===== config.mk =====
export PLATFORM = ihp-sg13g2
export DESIGN_NAME = fifo_wr_arbiter
export DESIGN_NICKNAME = d
export VERILOG_FILES = /design/src/rtl/fifo_arb_pkg.sv /design/src/rtl/rr_pick.sv /design/src/rtl/fifo_wr_arbiter.sv
export SDC_FILE = /design/constraint.sdc
export NUM_CORES = 1
export LEC_CHECK = 0
export ABC_AREA = 0
export BUFFER_PORTS_ARGS = -buffer_cell sg13g2_buf_2
export CAP_MARGIN = 10
export CELL_PAD_IN_SITES_DETAIL_PLACEMENT = 2
export CELL_PAD_IN_SITES_GLOBAL_PLACEMENT = 2
export CORE_AREA = 24 24 141 144
export DETAILED_ROUTE_END_ITERATION = 10
export DIE_AREA = 0 0 165 168
export HOLD_SLACK_MARGIN = 0.03
export PLACE_DENSITY_LB_ADDON = 0.1
export SYNTH_ARGS = -nofsm -noshare
export SYNTH_HDL_FRONTEND = slang
export SYNTH_HIERARCHICAL = 1
export SYNTH_SLANG_ARGS = --single-unit

===== constraint.sdc =====
create_clock -name clk -period 1.4 [get_ports clk]
set_input_delay 0.14 -clock clk [delete_from_list [all_inputs] [get_ports clk]]
set_output_delay 0.14 -clock clk [all_outputs]
set_load 0.02 [all_outputs]

===== src/rtl/fifo_arb_pkg.sv =====
// Shared types and default sizing for the FIFO write-port arbiter.
package fifo_arb_pkg;

  typedef enum logic [0:0] {
    IDLE  = 1'b0,
    GRANT = 1'b1
  } arb_state_e;

  localparam int N_REQ     = 4;
  localparam int DW        = 33;
  localparam int MAX_BEATS = 16;

endpackage


===== src/rtl/rr_pick.sv =====
// Combinational round-robin selector: first set request searching
// cyclically from last+1. Holds no state.
module rr_pick #(
  parameter int N  = 4,
  parameter int IW = 2
) (
  input  logic [N-1:0]  req,
  input  logic [IW-1:0] last,
  output logic [N-1:0]  gnt_oh,
  output logic [IW-1:0] gnt_idx,
  output logic          any_req
);

  // Walk N positions starting just after the previous owner; first hit wins.
  always_comb begin
    int j;
    gnt_oh  = '0;
    gnt_idx = '0;
    any_req = |req;
    j       = 0;
    for (int k = 1; k <= N; k++) begin
      j = int'(last) + k;
      if (j >= N) j = j - N;
      if (req[j] && (gnt_oh == '0)) begin
        gnt_oh[j] = 1'b1;
        gnt_idx   = IW'(j);
      end
    end
  end

endmodule


===== src/rtl/fifo_wr_arbiter.sv =====
// Packet-aware round-robin arbiter feeding a single sync_fifo write port.
// IDLE spends one cycle picking an owner; GRANT passes the owner's beats
// straight through until EOP or MAX_BEATS transfers.
module fifo_wr_arbiter
  import fifo_arb_pkg::*;
#(
  parameter int N_REQ     = fifo_arb_pkg::N_REQ,
  parameter int DW        = fifo_arb_pkg::DW,
  parameter int MAX_BEATS = fifo_arb_pkg::MAX_BEATS,
  localparam int GW       = (N_REQ > 1) ? $clog2(N_REQ) : 1,
  localparam int BW       = $clog2(MAX_BEATS + 1)
) (
  input  logic                clk,
  input  logic                nrst,
  input  logic [N_REQ-1:0]    req_valid,
  input  logic [N_REQ*DW-1:0] req_data,
  output logic [N_REQ-1:0]    req_ready,
  output logic                out_valid,
  output logic [DW-1:0]       out_data,
  input  logic                out_ready,
  output logic [GW-1:0]       grant_id,
  output logic                busy
);

  arb_state_e        state;
  logic [GW-1:0]     last_grant;
  logic [BW-1:0]     beat_cnt;
  logic [N_REQ-1:0]  pick_oh;
  logic [GW-1:0]     pick_idx;
  logic              any_req;
  logic              xfer;
  logic              eop;
  logic [DW-1:0]     beats [N_REQ];

  // Unpack the flattened requester beats for indexed selection.
  for (genvar i = 0; i < N_REQ; i++) begin : g_unpack
    assign beats[i] = req_data[i*DW +: DW];
  end

  rr_pick #(.N(N_REQ), .IW(GW)) u_pick (
    .req     (req_valid),
    .last    (last_grant),
    .gnt_oh  (pick_oh),
    .gnt_idx (pick_idx),
    .any_req (any_req)
  );

  assign busy = (state == GRANT);
  assign xfer = out_valid & out_ready;
  assign eop  = out_data[DW-1];

  // Zero-latency pass-through of the owner's handshake while granted.
  always_comb begin
    out_valid = 1'b0;
    out_data  = beats[grant_id];
    req_ready = '0;
    if (busy) begin
      out_valid           = req_valid[grant_id];
      req_ready[grant_id] = out_ready;
    end
  end

  // Grant lifecycle: pick in IDLE, count beats and release in GRANT.
  // Reset leaves last_grant at the top index so requester 0 wins first.
  always_ff @(posedge clk or negedge nrst) begin
    if (!nrst) begin
      state      <= IDLE;
      last_grant <= GW'(N_REQ - 1);
      grant_id   <= '0;
      beat_cnt   <= '0;
    end else begin
      case (state)
        IDLE: begin
          if (any_req) begin
            grant_id <= pick_idx;
            beat_cnt <= '0;
            state    <= GRANT;
          end
        end
        GRANT: begin
          // Owner dropping valid mid-packet simply stalls here; no timeout.
          if (xfer) begin
            beat_cnt <= beat_cnt + 1'b1;
            if (eop || (beat_cnt == BW'(MAX_BEATS - 1))) begin
              state      <= IDLE;
              last_grant <= grant_id;
            end
          end
        end
        default: state <= IDLE;
      endcase
    end
  end

endmodule

**Word-level counts from Yosys, hierarchy flattened**

Index checks and enable logic that the tools add are counted.

- $add $sub $neg: 9
- Order comparisons: 14
- Equal/unequal tests: 3
- Muxes and demuxes: 45
- Bitwise gates (word level): 6
- Reductions and logical operators: 15

Operators with widths:

| cell | number |
|---|---|
| greater-or-equal comparator 32 x 4 -> 1 bit, second input constant | 4 |
| < comparator 32 x 4 -> 1 bit, second input constant | 4 |
| 2-to-1 mux 32 bit | 4 |
| subtractor 32 x 4 -> 32 bit, second input constant | 4 |
| greater-or-equal comparator 32 x 1 -> 1 bit, second input constant | 3 |
| binary-select mux 33 bit (select 2 bit) | 1 |
| 2-to-1 mux 33 bit | 2 |
| 2-to-1 mux 1 bit | 17 |
| 2-to-1 mux 4 bit | 4 |
| zero test 4 bit | 3 |
| binary-select mux 1 bit (select 2 bit) | 5 |
| 2-to-1 mux 5 bit | 2 |
| case mux 5 bit (2 select lines) | 1 |
| demux 1 bit (select 2 bit) | 4 |
| 2-to-1 mux 2 bit | 4 |
| OR 4 bit | 2 |
| logical AND 1 bit | 7 |
| adder 2 x 2 -> 3 bit, second input constant | 2 |
| adder 5 x 1 -> 5 bit, second input constant | 1 |
| equality test 5 x 4 -> 1 bit, second input constant | 1 |
| adder 2 x 3 -> 4 bit, second input constant | 1 |
| bitwise AND 4 bit | 1 |
| AND reduction 2 bit | 2 |
| OR reduction 4 bit | 1 |
| other kinds (12) | 12 |

- Register bits: 10
- Word-level logic and storage cells: 96

**Depth between registers and ports, before layout**

Gate-level depths: netlist (run 1).

- Depth after elaboration: 17
- Depth in mapped cells: 7
- Depth with buffers taken out: 6

**Modules after synthesis**

Netlist (run 1), hierarchy kept.

By module, submodules not included:

| module | instances | cells an instance | area an instance (µm²) |
|---|---|---|---|
| fifo_wr_arbiter | 1 | 112 | 2471.2 |
| rr_pick | 1 | 37 | 342.9 |

**Worst setup path after synthesis (run 1)**

OpenSTA, ideal clock, no wires.

- Kind: register -> output
- Start: register grant_id[1]
- End: output port out_data[11]
- Data arrival time: 0.977 ns
- Path slack: 0.283 ns
- Stages on the path, launching flop included: 4
- Path through: dfrbpq_1 > buf_16 > buf_2 > mux4_1

- Longest elaborated chain between the ends: 4

Ends and longest elaborated chain:

| item | line | RTL |
|---|---|---|
| start, declared | fifo_wr_arbiter.sv:21 | `output logic [GW-1:0] grant_id,` |
| start signal, assigned | fifo_wr_arbiter.sv:75 | `grant_id <= pick_idx;` |
| NOT 2 -> 3 bit (implied by the code) | fifo_wr_arbiter.sv:55 | `out_data = beats[grant_id];` |
| binary-select mux 33 bit (select 2 bit) | fifo_wr_arbiter.sv:55 |  |
| 2-to-1 mux 33 bit (implied by the code) (2 in series) | fifo_wr_arbiter.sv:55 |  |
| end, declared | fifo_wr_arbiter.sv:19 | `output logic [DW-1:0] out_data,` |

No other way between the ends. The select of a mux whose other input is x is not followed.

**Final worst setup path (run 1)**

- Start: register grant_id[0]
- End: output port out_data[8]

Same word-level chain as after synthesis.

==> results.txt, run 1 <==
The category of the critical setup timing path is reg -> out. The number of H-tree levels came out at 1. Of the available clock period, the critical path in the final layout requires 0.9152. The clock reaches the later pin of the worst-skew pair after 170 ps. The overflow left after global routing came out at 0. The type of origin of the critical path is a flop. The standby leakage power came out at between 500 and 600 nW. The flip-flop and latch area is roughly 490 um2.

The standard-cell row count is 31. The cell depth of the worst flop-to-flop path came out at 4. The timing-limited maximum frequency came out at just under 800 MHz. The final weighted congestion in routability-driven placement came out at between 0.6 and 0.7. The number of tap cells inserted came out at 0. The number of buffer and inverter instances along the worst setup path is 3.

STA classifies the critical path endpoint as an output port. The TritonCTS buffer count came out at 3. The max capacitance violation total is 0. The number of standard cells after synthesis came out at 130. The worst register-to-register path begins at grant_id[1]. In this design, the critical path's most frequently occurring cell is buf_2. The starting density of the core is 0.1938. The clock slew at the register clock pins of the worst setup and hold paths came out at roughly 40 ps.

The post-CTS repair timing setup buffer count came out at 0. The first-pass GRT wire length came out at about 18000 um. For the pin with the worst max-slew slack, the measured transition is 278.7 ps.

The final worst hold slack came out at approximately 150 ps. In this run the number of cells on the critical path is 4. Power comes to approximately 3.3 mW. The hold-fix buffer count after cts came out at 0. The number of pins exceeding their max-slew limit in the final report is 0. The filler cell count in the final layout is about 1000. Setup repair after global routing left no endpoint under its margin. In this run, the number of DRC markers left after iteration 0 of detailed routing was between 70 and 80. The required time of the critical path is ~1300 ps. The number of detailed-route iterations in the first pass is 4. On the worst path, the slowest cell contributes a delay of 280 ps. The final-report setup violation count came out at 0.

The number of antenna violations at the first check in global routing is 0. The core region is between 10000 and 15000 um2. Of the cells placed in the final design, the portion with a size suffix greater than 1 is 0.6139. The overall routed net length is 13580 um. The placed wire-length estimate came out at about 12000 um.

The worst setup path startpoint is grant_id[0]. The net count after synthesis is 269. The critical path goes through buf_2, buf_2, mux4_1, buf_2. The number of vias per cell came out at approximately 5.5. The highest net fanout along the worst path is 8. The largest vdd supply drop is around 3.8 mV. The number of warnings printed during yosys synthesis came out at 4. The die area came out at between 20000 and 30000 um2.

Data arrives at the worst endpoint at around 1100 ps. The number of sinks on the clock net came out at 10. Summed over all failing endpoints, the final setup total negative slack is 0 ps.

The maximum number of pins on one net before global-route repair came out at 9. For this run, the total global-route usage over all layers was measured as 0.06436. The mapped cell area is between 2000 and 3000 um2. 180 I/O pins were placed.

The kind of cell adding the most delay to the critical path is buffers and inverters. The number of global-route vias before repair came to roughly 2000. Power spread over the standard cell area amounts to about 770 nW/um2.

The worst-case clock buffer depth came out at 2. The clock skew is around 1.1 ps. The run finished with clean final reports. The clock tree from TritonCTS is done. In this run the horizontal extent of the chip is between 150 and 200 um.

Measured on the finished design, the core utilization comes to 0.3141. At the end of the flow, the number of nets in the layout was 457. CTS placed an instance of buf_4 at the clock tree root. The area overhead of the layout relative to synthesis came out at 62.05%. The routed length per instance came out at about 43 um. The mean instance size in the synthesized netlist came out at 20.38 um2.

The die height came out at between 150 and 200 um. The count of nets left with antenna violations once routing finished came out at 0. The area used by multi-input combinational logic came out at ~1900 um2. The slowest stage of the critical path belongs to the cell dfrbpq_1.

The total count of hold-check failures in the final report was 0. The path class of the tightest hold or removal check is in -> async. The number of max-fanout violations in the final report is 0.

The number of antenna repair diodes came out at 0. The headroom to the max-slew limit came out at 0.8888. The via total after detailed routing is about 1700.

The number of remaining DRC errors came out at 0. The final period demand of the worst path came out at around 1300 ps. The count of buffers inserted at the top-level ports is roughly 180.
what timing repair did:
| action | 4_1_cts | 5_1_grt |
|---|---|---|
| endpoints found under the setup margin | 1 | 16 |
| endpoints found under the hold margin | 0 | 0 |
| resized for setup | 1 | 4 |
layout make-up:
| class | count | area share |
|---|---|---|
| clock buffer | 3 | 0.01014 |
| timing repair buffer | 194 | 0.4108 |
| inverter | 10 | 0.01268 |
| sequential | 10 | 0.1141 |
| multi-input combinational | 99 | 0.4522 |
routing by layer:
| layer | GRT usage | wire, um | vias to the layer above |
|---|---|---|---|
| Metal1 | - | - | 936 |
| Metal2 | 0.1502 | 7018 | 798 |
| Metal3 | 0.1107 | 6431 | 10 |
| Metal4 | 0 | 126 | 0 |
| Metal5 | 0 | 0 | - |
final timing paths:
path	slack (ps)	to
min in group clk	240	grant_id[0]
max in group asynchronous	950	grant_id[1]
worst min-delay path	150	beat_cnt[0]
worst min register to register	320	beat_cnt[4]
worst max register to register	330	beat_cnt[1]
worst max-delay path	120	out_data[8]
flip-flops by register name, indices dropped and copies added (netlist names):
name        cells
beat_cnt        5
grant_id        2
last_grant      2
busy            1
cell usage in the layout, fill, tap and decap left out:
master,n
buf_2,184
mux4_1,34
nand2_1,12
inv_1,10
dfrbpq_1,10
nand3_1,8
nor2_1,8
o21ai_1,7
buf_1,7
buf_4,6
and2_1,4
mux2_1,4
nand4_1,3
nor3_1,2
a21oi_1,2
nor2b_1,2
a22oi_1,2
or4_1,2
or2_1,1
nand2b_2,1
a21oi_2,1
nand2b_1,1
or3_1,1
nand3b_1,1
mux2_2,1
nand2_2,1
a221oi_1,1
metrics by stage:
step,cell area [um2],cells,setup slack (ps)
after floorplan,2649,130,282.6
after global placement,4233,313,225.1
after detailed placement,4233,313,187.5
after CTS,4282,316,44.39
after global routing,4293,316,25.68
final,4293,316,118.7
report_power, final:
group / internal [mW] / switching [mW] / total, mW
sequential: 0.551 / 0.101 / 0.652
clock: 0.0787 / 0.0652 / 0.144
combinational: 1.37 / 1.12 / 2.49
total: 2.00 / 1.29 / 3.29
(Power assumes the default switching activity.)
==> inputs of run 2 (changes only) <==
Settings changed: BUFFER_PORTS_ARGS -buffer_cell sg13g2_buf_2 to not set, CORE_AREA 24 24 141 144 to 24 24 115 118, DIE_AREA 0 0 165 168 to 0 0 139 142, DONT_BUFFER_PORTS set to 1.
==> run 2 against run 1 <==
Compared with the run above: via count fell by 32%; highest routed layer unchanged; die area is 29% lower; cell count down 56%; combinational power down 19%; sequential share of layout area grew 6.7 points; largest cell class unchanged; largest power group unchanged; first-iteration DRC count is 3.9% lower; setup slack improved by 19 ps; critical path depth is 1 lower; worst hold slack got worse by 80 ps; critical path type unchanged.
==> results.txt, run 2 (synthesized netlist as in run 1, its figures left out) <==
The standard-cell row count came out at 24. The number of global-route vias before repair is about 1400. The final worst hold slack came out at ~66 ps. The top register by number of flip-flops is beat_cnt. The first global-routing pass estimated ~14000 um of wire.

For this design the ratio of total power to cell area is around 1000 nW/um2. The die height is about 140 um. The die width came out at 139 um. The number of max-fanout violations in the final report was 0. The worst pin sits at a relative slew slack of 0.8774. Subtracting the final worst setup slack from the clock period gives around 1300 ps. The number of ports placed on the die boundary came out at 180.

Once detailed placement completed, the half-perimeter wirelength came to roughly 9400 um. The clock network latency to the later pin of the worst-skew pair came out at between 150 and 200 ps. The clock skew is 2.434 ps. The number of tap cells inserted came out at 0. TritonCTS created 3 clock buffers. The number of antenna violations at the first check in global routing is 0. The required time of the critical path came out at between 1000 and 1500 ps. The worst setup path is captured at an output port. The first routing iteration left 73 violations.

The number of remaining DRC errors is 0. The clock tree from TritonCTS is done. The count of buffers inserted at the top-level ports is 0. CTS placed an instance of buf_4 at the clock tree root. For the pin with the worst max-slew slack, the measured transition is 307.5 ps. At the end of routability-driven placement, the weighted congestion stood at a little under 0.7. The timing-limited maximum frequency came out at 792.3 MHz. The number of placed instances with taps included came out at between 100 and 150. After detailed routing, the average wire length per cell comes to 72.49 um. The path category of the worst min-delay check is in -> async. The total count of hold-check failures in the final report came to 0. The hold-fix buffer count after cts is 0.

The tool flagged a number of max-cap violations equal to 0. The worst-case clock buffer depth is 2. The ratio of final minimum period to clock period came out at 0.9015.

The die area came out at around 20000 um2. The standby leakage power is ~350 nW. The final-report setup violation count came out at 0. Setup repair after global routing left no endpoint under its margin. For this run, the number of standard cells in the final layout without fillers is 139. Leaving out fill and tap cells, the most frequent cells in the layout are mux4_1 (34), nand2_1 (12), inv_1 (10).

Of the cells placed in the final design, the portion with a size suffix greater than 1 is 0.1223. The layout net count is 280. The clock slew at the register clock pins of the worst setup and hold paths is 40 ps. STA classifies the critical path startpoint as a flop. The highest net fanout along the worst path is 8. The overall track demand over capacity in global routing came out at 0.06725. The number of antenna repair diodes came out at 0. The number of vias per cell is about 8.5. Summed over all failing endpoints, the final setup total negative slack is 0 ps. The number of detailed-route iterations in the first pass is 5. In this run the standard cell core region covers just over 8000 um2. The number of H-tree levels came out at 1. The register with the most flip-flops in the layout has 5 of them. The number of sinks on the clock net is 10. The worst-case IR drop observed on VDD is between 5 and 6 mV.

The data arrival time of the worst path is about 1100 ps. The run finished with clean final reports. The overflow left after global routing is 0. For this block, the routed nets add up to approximately 10000 um of wire.

For this configuration, the core starts out at a cell density of 0.3219. Entering global routing, the biggest net connects 11 pins. For this block, the via count after detailed routing is ~1200.

The number of pins exceeding their max-slew limit in the final report is 0. The area overhead of the layout relative to synthesis is 2.671%. Leaving out fill and tap cells, the most frequent cell in the layout is mux4_1. In the final layout, the registers with the most flip-flops are beat_cnt x5, grant_id x2, last_grant x2. The number of nets with antenna violations after detailed routing is 0.

The category of the critical setup timing path is reg -> out.
==> run 2: cell count changes in the layout (fill, tap and decap cells not counted) <==
cell      delta
buf_1        +2
buf_2      -180
buf_4        -2
buf_8        +3
dfrbpq_1     -2
dfrbpq_2     +2
==> run 2: where the power goes <==
| part | switching [mW] | internal, mW |
|---|---|---|
| combinational | 0.955 | 1.05 |
| clock | 0.0658 | 0.0787 |
| sequential | 0.114 | 0.557 |
| total | 1.13 | 1.69 |
==> run 2: metrics by stage <==
step	total power [mW]	util	setup WS, ps	area [um2]
2_1_floorplan	2.426	-	282.6	2649
3_5_place_dp	2.710	0.3245	167.0	2671
4_1_cts	2.862	0.3300	25.01	2716
3_3_place_gp	2.680	0.3245	193.0	2671
5_1_grt	2.997	0.3305	62.23	2720
6_report	2.825	0.3305	137.9	2720
==> run 2: repair_timing <==
item	CTS	global route
setup buffers	0	0
gates resized for setup	1	2
pin swaps	0	0
endpoints found under the hold margin	0	0
gates cloned	0	0
endpoints found under the setup margin	4	12
==> run 2: layout make-up <==
type	count	area, um2
Multi-Input combinational cell	99	1941
Sequential cell	10	493.5
Inverter	10	54.43
Clock buffer	3	43.55
Fill cell	555	5510
Timing Repair Buffer	17	186.9
==> run 2: critical path, stage by stage, from the launching register on <==
cell,delay [ps]
dfrbpq_2,260
buf_8,130
buf_2,200
mux4_1,360
==> run 2: per-layer routing <==
layer,routed length [um],track usage
Metal2,5116,0.1544
Metal3,4922,0.1185
Metal4,37,0
Metal5,0,0
==> run 2: worst paths after layout <==
kind	start	endpoint	slack, ps	depth (start not counted)
hold reg to reg	beat_cnt[4]	beat_cnt[4]	310	2
setup reg to reg	grant_id[1]	beat_cnt[1]	310	4
hold / removal	nrst	busy	70	0
setup / recovery	grant_id[1]	out_data[17]	140	3
min in group clk	req_valid[2]	grant_id[0]	140	3
max in group asynchronous	nrst	beat_cnt[2]	1310	0
==> inputs of run 3 (changes only) <==
Settings changed: SYNTH_HIERARCHICAL 1 to not set.
Clock period 1.4 ns to 1.1 ns, I/O delays scaled along.
==> run 3 against run 2 <==
Compared with the run above: worst hold slack gained 38 ps; critical path depth is the same; register-to-register slack lost 230 ps; routed wire length grew 1.8%; clock power grew 27%; synthesized area shrank 3.2%; die area is the same; cell count shrank 3.6%; setup slack lost 90 ps; sequential power grew 28%; design area grew 4.9%; flip-flop and latch count is the same; highest routed layer unchanged.
==> results.txt, run 3 <==
Data on the critical path is required at its endpoint by between 900 and 1000 ps. The via total after detailed routing came out at 1138. The final-report setup violation count came out at 0. In this run, the number of DRC markers left after iteration 0 of detailed routing was 65.

A synthesized cell averages 23.11 um2. Leaving out fill and tap cells, the most frequent cells in the layout are mux4_1 (34), buf_1 (11), nor2_1 (10), mux2_1 (10), dfrbpq_1 (8). The timing-limited maximum frequency came out at between 900 and 1000 MHz. The Metal2 track demand over resource came out at 0.1659. The fraction of final layout cells with drive strength greater than 1 came out at 0.1791.

The starting density of the core came out at 0.3117. TritonCTS built the clock tree. The overall track demand over capacity in global routing is 0.06663.

180 I/O pins were placed. In this run, synthesis produced a sequential element count of 10. For the pin with the worst max-slew slack, the measured transition is just over 300 ps. The number of pins exceeding their max-slew limit in the final report came to 0. The worst hold path begins at req_valid[3]. The slowest stage of the critical path is the mux4_1 cell. The standby leakage power is between 300 and 400 nW. The total count of hold-check failures in the final report came out at 0. The congestion estimate from routability-driven global placement came to slightly below 0.7.

The number of antenna repair diodes is 0. The number of nets with antenna violations after detailed routing is 0. The flip-flop count of the largest register, all copies and words added is 5. The region available for standard cell placement spans between 8000 and 9000 um2. The smallest clock period supported by the final layout is computed as about 1100 ps. In this run, placement finished with an instance count of around 130. mux4_1 takes more of the synthesized area than any other cell. The headroom to the max-slew limit is 0.8757. The clock tree root driver cell is buf_4. In the final timing run, aggregate negative setup slack is 0 ps. The mapped cell area is 2566 um2. Yosys instantiated no cell more often than mux4_1. STA classifies the critical path endpoint as an output port. The register area share after synthesis is 0.1910. The design draws 4.114 mW. The count of buffers inserted at the top-level ports came out at 0. The largest stage delay on the critical path is a little over 300 ps. The area overhead of the layout relative to synthesis came out at 11.24%. The highest net fanout along the worst path is 8.

The net count after synthesis came out at between 200 and 300. The worst path meets setup with around 48 ps of slack. The number of distinct standard cells referenced by the synthesized netlist came out at 28. The number of sinks on the clock net came out at 10.

The TritonCTS buffer count came out at 3. The first detailed-routing pass ran for 4 iterations. The number of standard cells after synthesis is between 100 and 150. The max capacitance violation total is 0.

The final standard cell count with taps included and fillers excluded is approximately 130. In the global route stage, Metal3 resource usage came out at 0.1068. The ratio of final minimum period to clock period came out at 0.9564. The clock slew at the register clock pins of the worst setup and hold paths came out at about 40 ps.

The most common library cell in the layout ignoring fill and taps is mux4_1. After detailed routing, the number of remaining DRC violations is 0. The category of the critical setup timing path is reg -> out. The standard cell area after detailed placement came out at 2638 um2. After synthesis, the cell types taking the most area are mux4_1 (50%), dfrbpq_1 (19%), mux2_1 (7.1%). The overall routed net length came out at about 10000 um. The number of global-route vias before repair came out at 1256. The number of max-fanout violations in the final report came out at 0. For this run, the number of Yosys warnings is 1. In the synthesized netlist the dominant register cell turns out to be dfrbpq_1. The die height is 142 um. At the later pin of the worst-skew pair, clock insertion delay measures approximately 170 ps. The startpoint identified for the worst register-to-register timing path is grant_id[0]. The routed length per instance is ~77 um. The largest vdd supply drop came out at approximately 5.2 mV. The clock passes through at most 2 buffers. CTS built an H-tree with a depth of 1.

The filler cell count in the final layout is around 540. Walking the worst path, the cells encountered are buf_8, buf_8, mux4_1. The routing usage on Metal4 is 0.001434. The placed wire-length estimate came out at 9414 um. The first-pass GRT wire length came out at approximately 13000 um. Across all hold checks on the routed design, the worst slack comes to 103.6 ps. The path category of the worst min-delay check is in -> reg.

In this run the power density over the cells is 1441 nW/um2. The top register by number of flip-flops is beat_cnt. Ranked by instance count, the synthesized netlist is headed by mux4_1 (34), dfrbpq_1 (10), mux2_1 (10), nor2_1 (10), inv_1 (6). The busiest metal layer after global routing is Metal2.

The number of antenna violations at the first check in global routing came out at 0. The post-placement setup slack came out at 14.88 ps. The top-area cell type share of the netlist area came out at 0.5050.

At the worst endpoint, the arrival time is between 900 and 1000 ps. The largest registers in the layout are beat_cnt x5, grant_id x2, last_grant x2. The type of origin of the critical path is a flop. The final design area excluding fillers is 2854 um2. The run finished with clean final reports. Setup repair after global routing could not meet its margin everywhere. The most frequent cell on the critical path is buf_8. The overflow left after global routing came out at 0. The maximum number of pins on one net before global-route repair is 11. The worst setup path startpoint is grant_id[1]. For this floorplan the total number of well-tap instances is 0. The layout net count is 275. The number of vias per cell came out at roughly 8.5. Between clock sinks in the finished design, the worst skew comes to ~0.7 ps. In this run the horizontal extent of the chip is about 140 um. The die area is around 20000 um2. The standard-cell row count is 24. At the end of the flow the core is filled with cells to 0.3468.
[run 3: cells by family after synthesis]
kind of cell           share of synthesized area
flip-flops                                0.1910
multiplexers                              0.5757
XOR/XNOR                                0.005658
AND/OR/NAND/NOR                           0.1040
buffers and inverters                    0.07214
AO/OA/AOI/OAI                            0.05160
[run 3: per-layer routing]
metal	wire length, um	up-vias	part of all wire
Metal1	-	553	-
Metal2	5431	575	0.53
Metal4	54	0	0.0053
Metal3	4775	10	0.47
Metal5	0	-	0
[run 3: final timing paths]
path,endpoint,slack (ps),cells after the start
worst min-delay path,busy,100,2
worst min register to register,beat_cnt[4],320,2
min in group asynchronous,grant_id[0],450,1
worst max register to register,beat_cnt[3],80,5
worst max-delay path,out_data[8],50,3
max in group asynchronous,beat_cnt[4],540,1
[run 3: worst max-delay path: cells and delay by family (launching register included)]
kind,cells,cell delay (ps)
buffers and inverters,2,210
DFF,1,250
muxes,1,310
[run 3: power breakdown]
group,switching (mW),total (mW),internal (mW)
clock network,0.0835,0.184,0.100
registers,0.125,0.861,0.735
logic,1.37,3.07,1.70
[run 3: layout make-up]
class | instances | area, um2 | area share
Clock buffer | 3 | 43.55 | 0.01526
Inverter | 6 | 32.66 | 0.01144
Multi-Input combinational cell | 86 | 1891 | 0.6624
Sequential cell | 10 | 493.5 | 0.1729
Timing Repair Buffer | 29 | 393.7 | 0.1380
[run 3: timing repair]
item / in CTS / in global routing
resized for setup: 14 / 4
hold buffers: 0 / 3
endpoints found under the setup margin: 30 / 18
setup buffers: 0 / 1
hold endpoints to repair: 0 / 5
pin swaps: 0 / 2
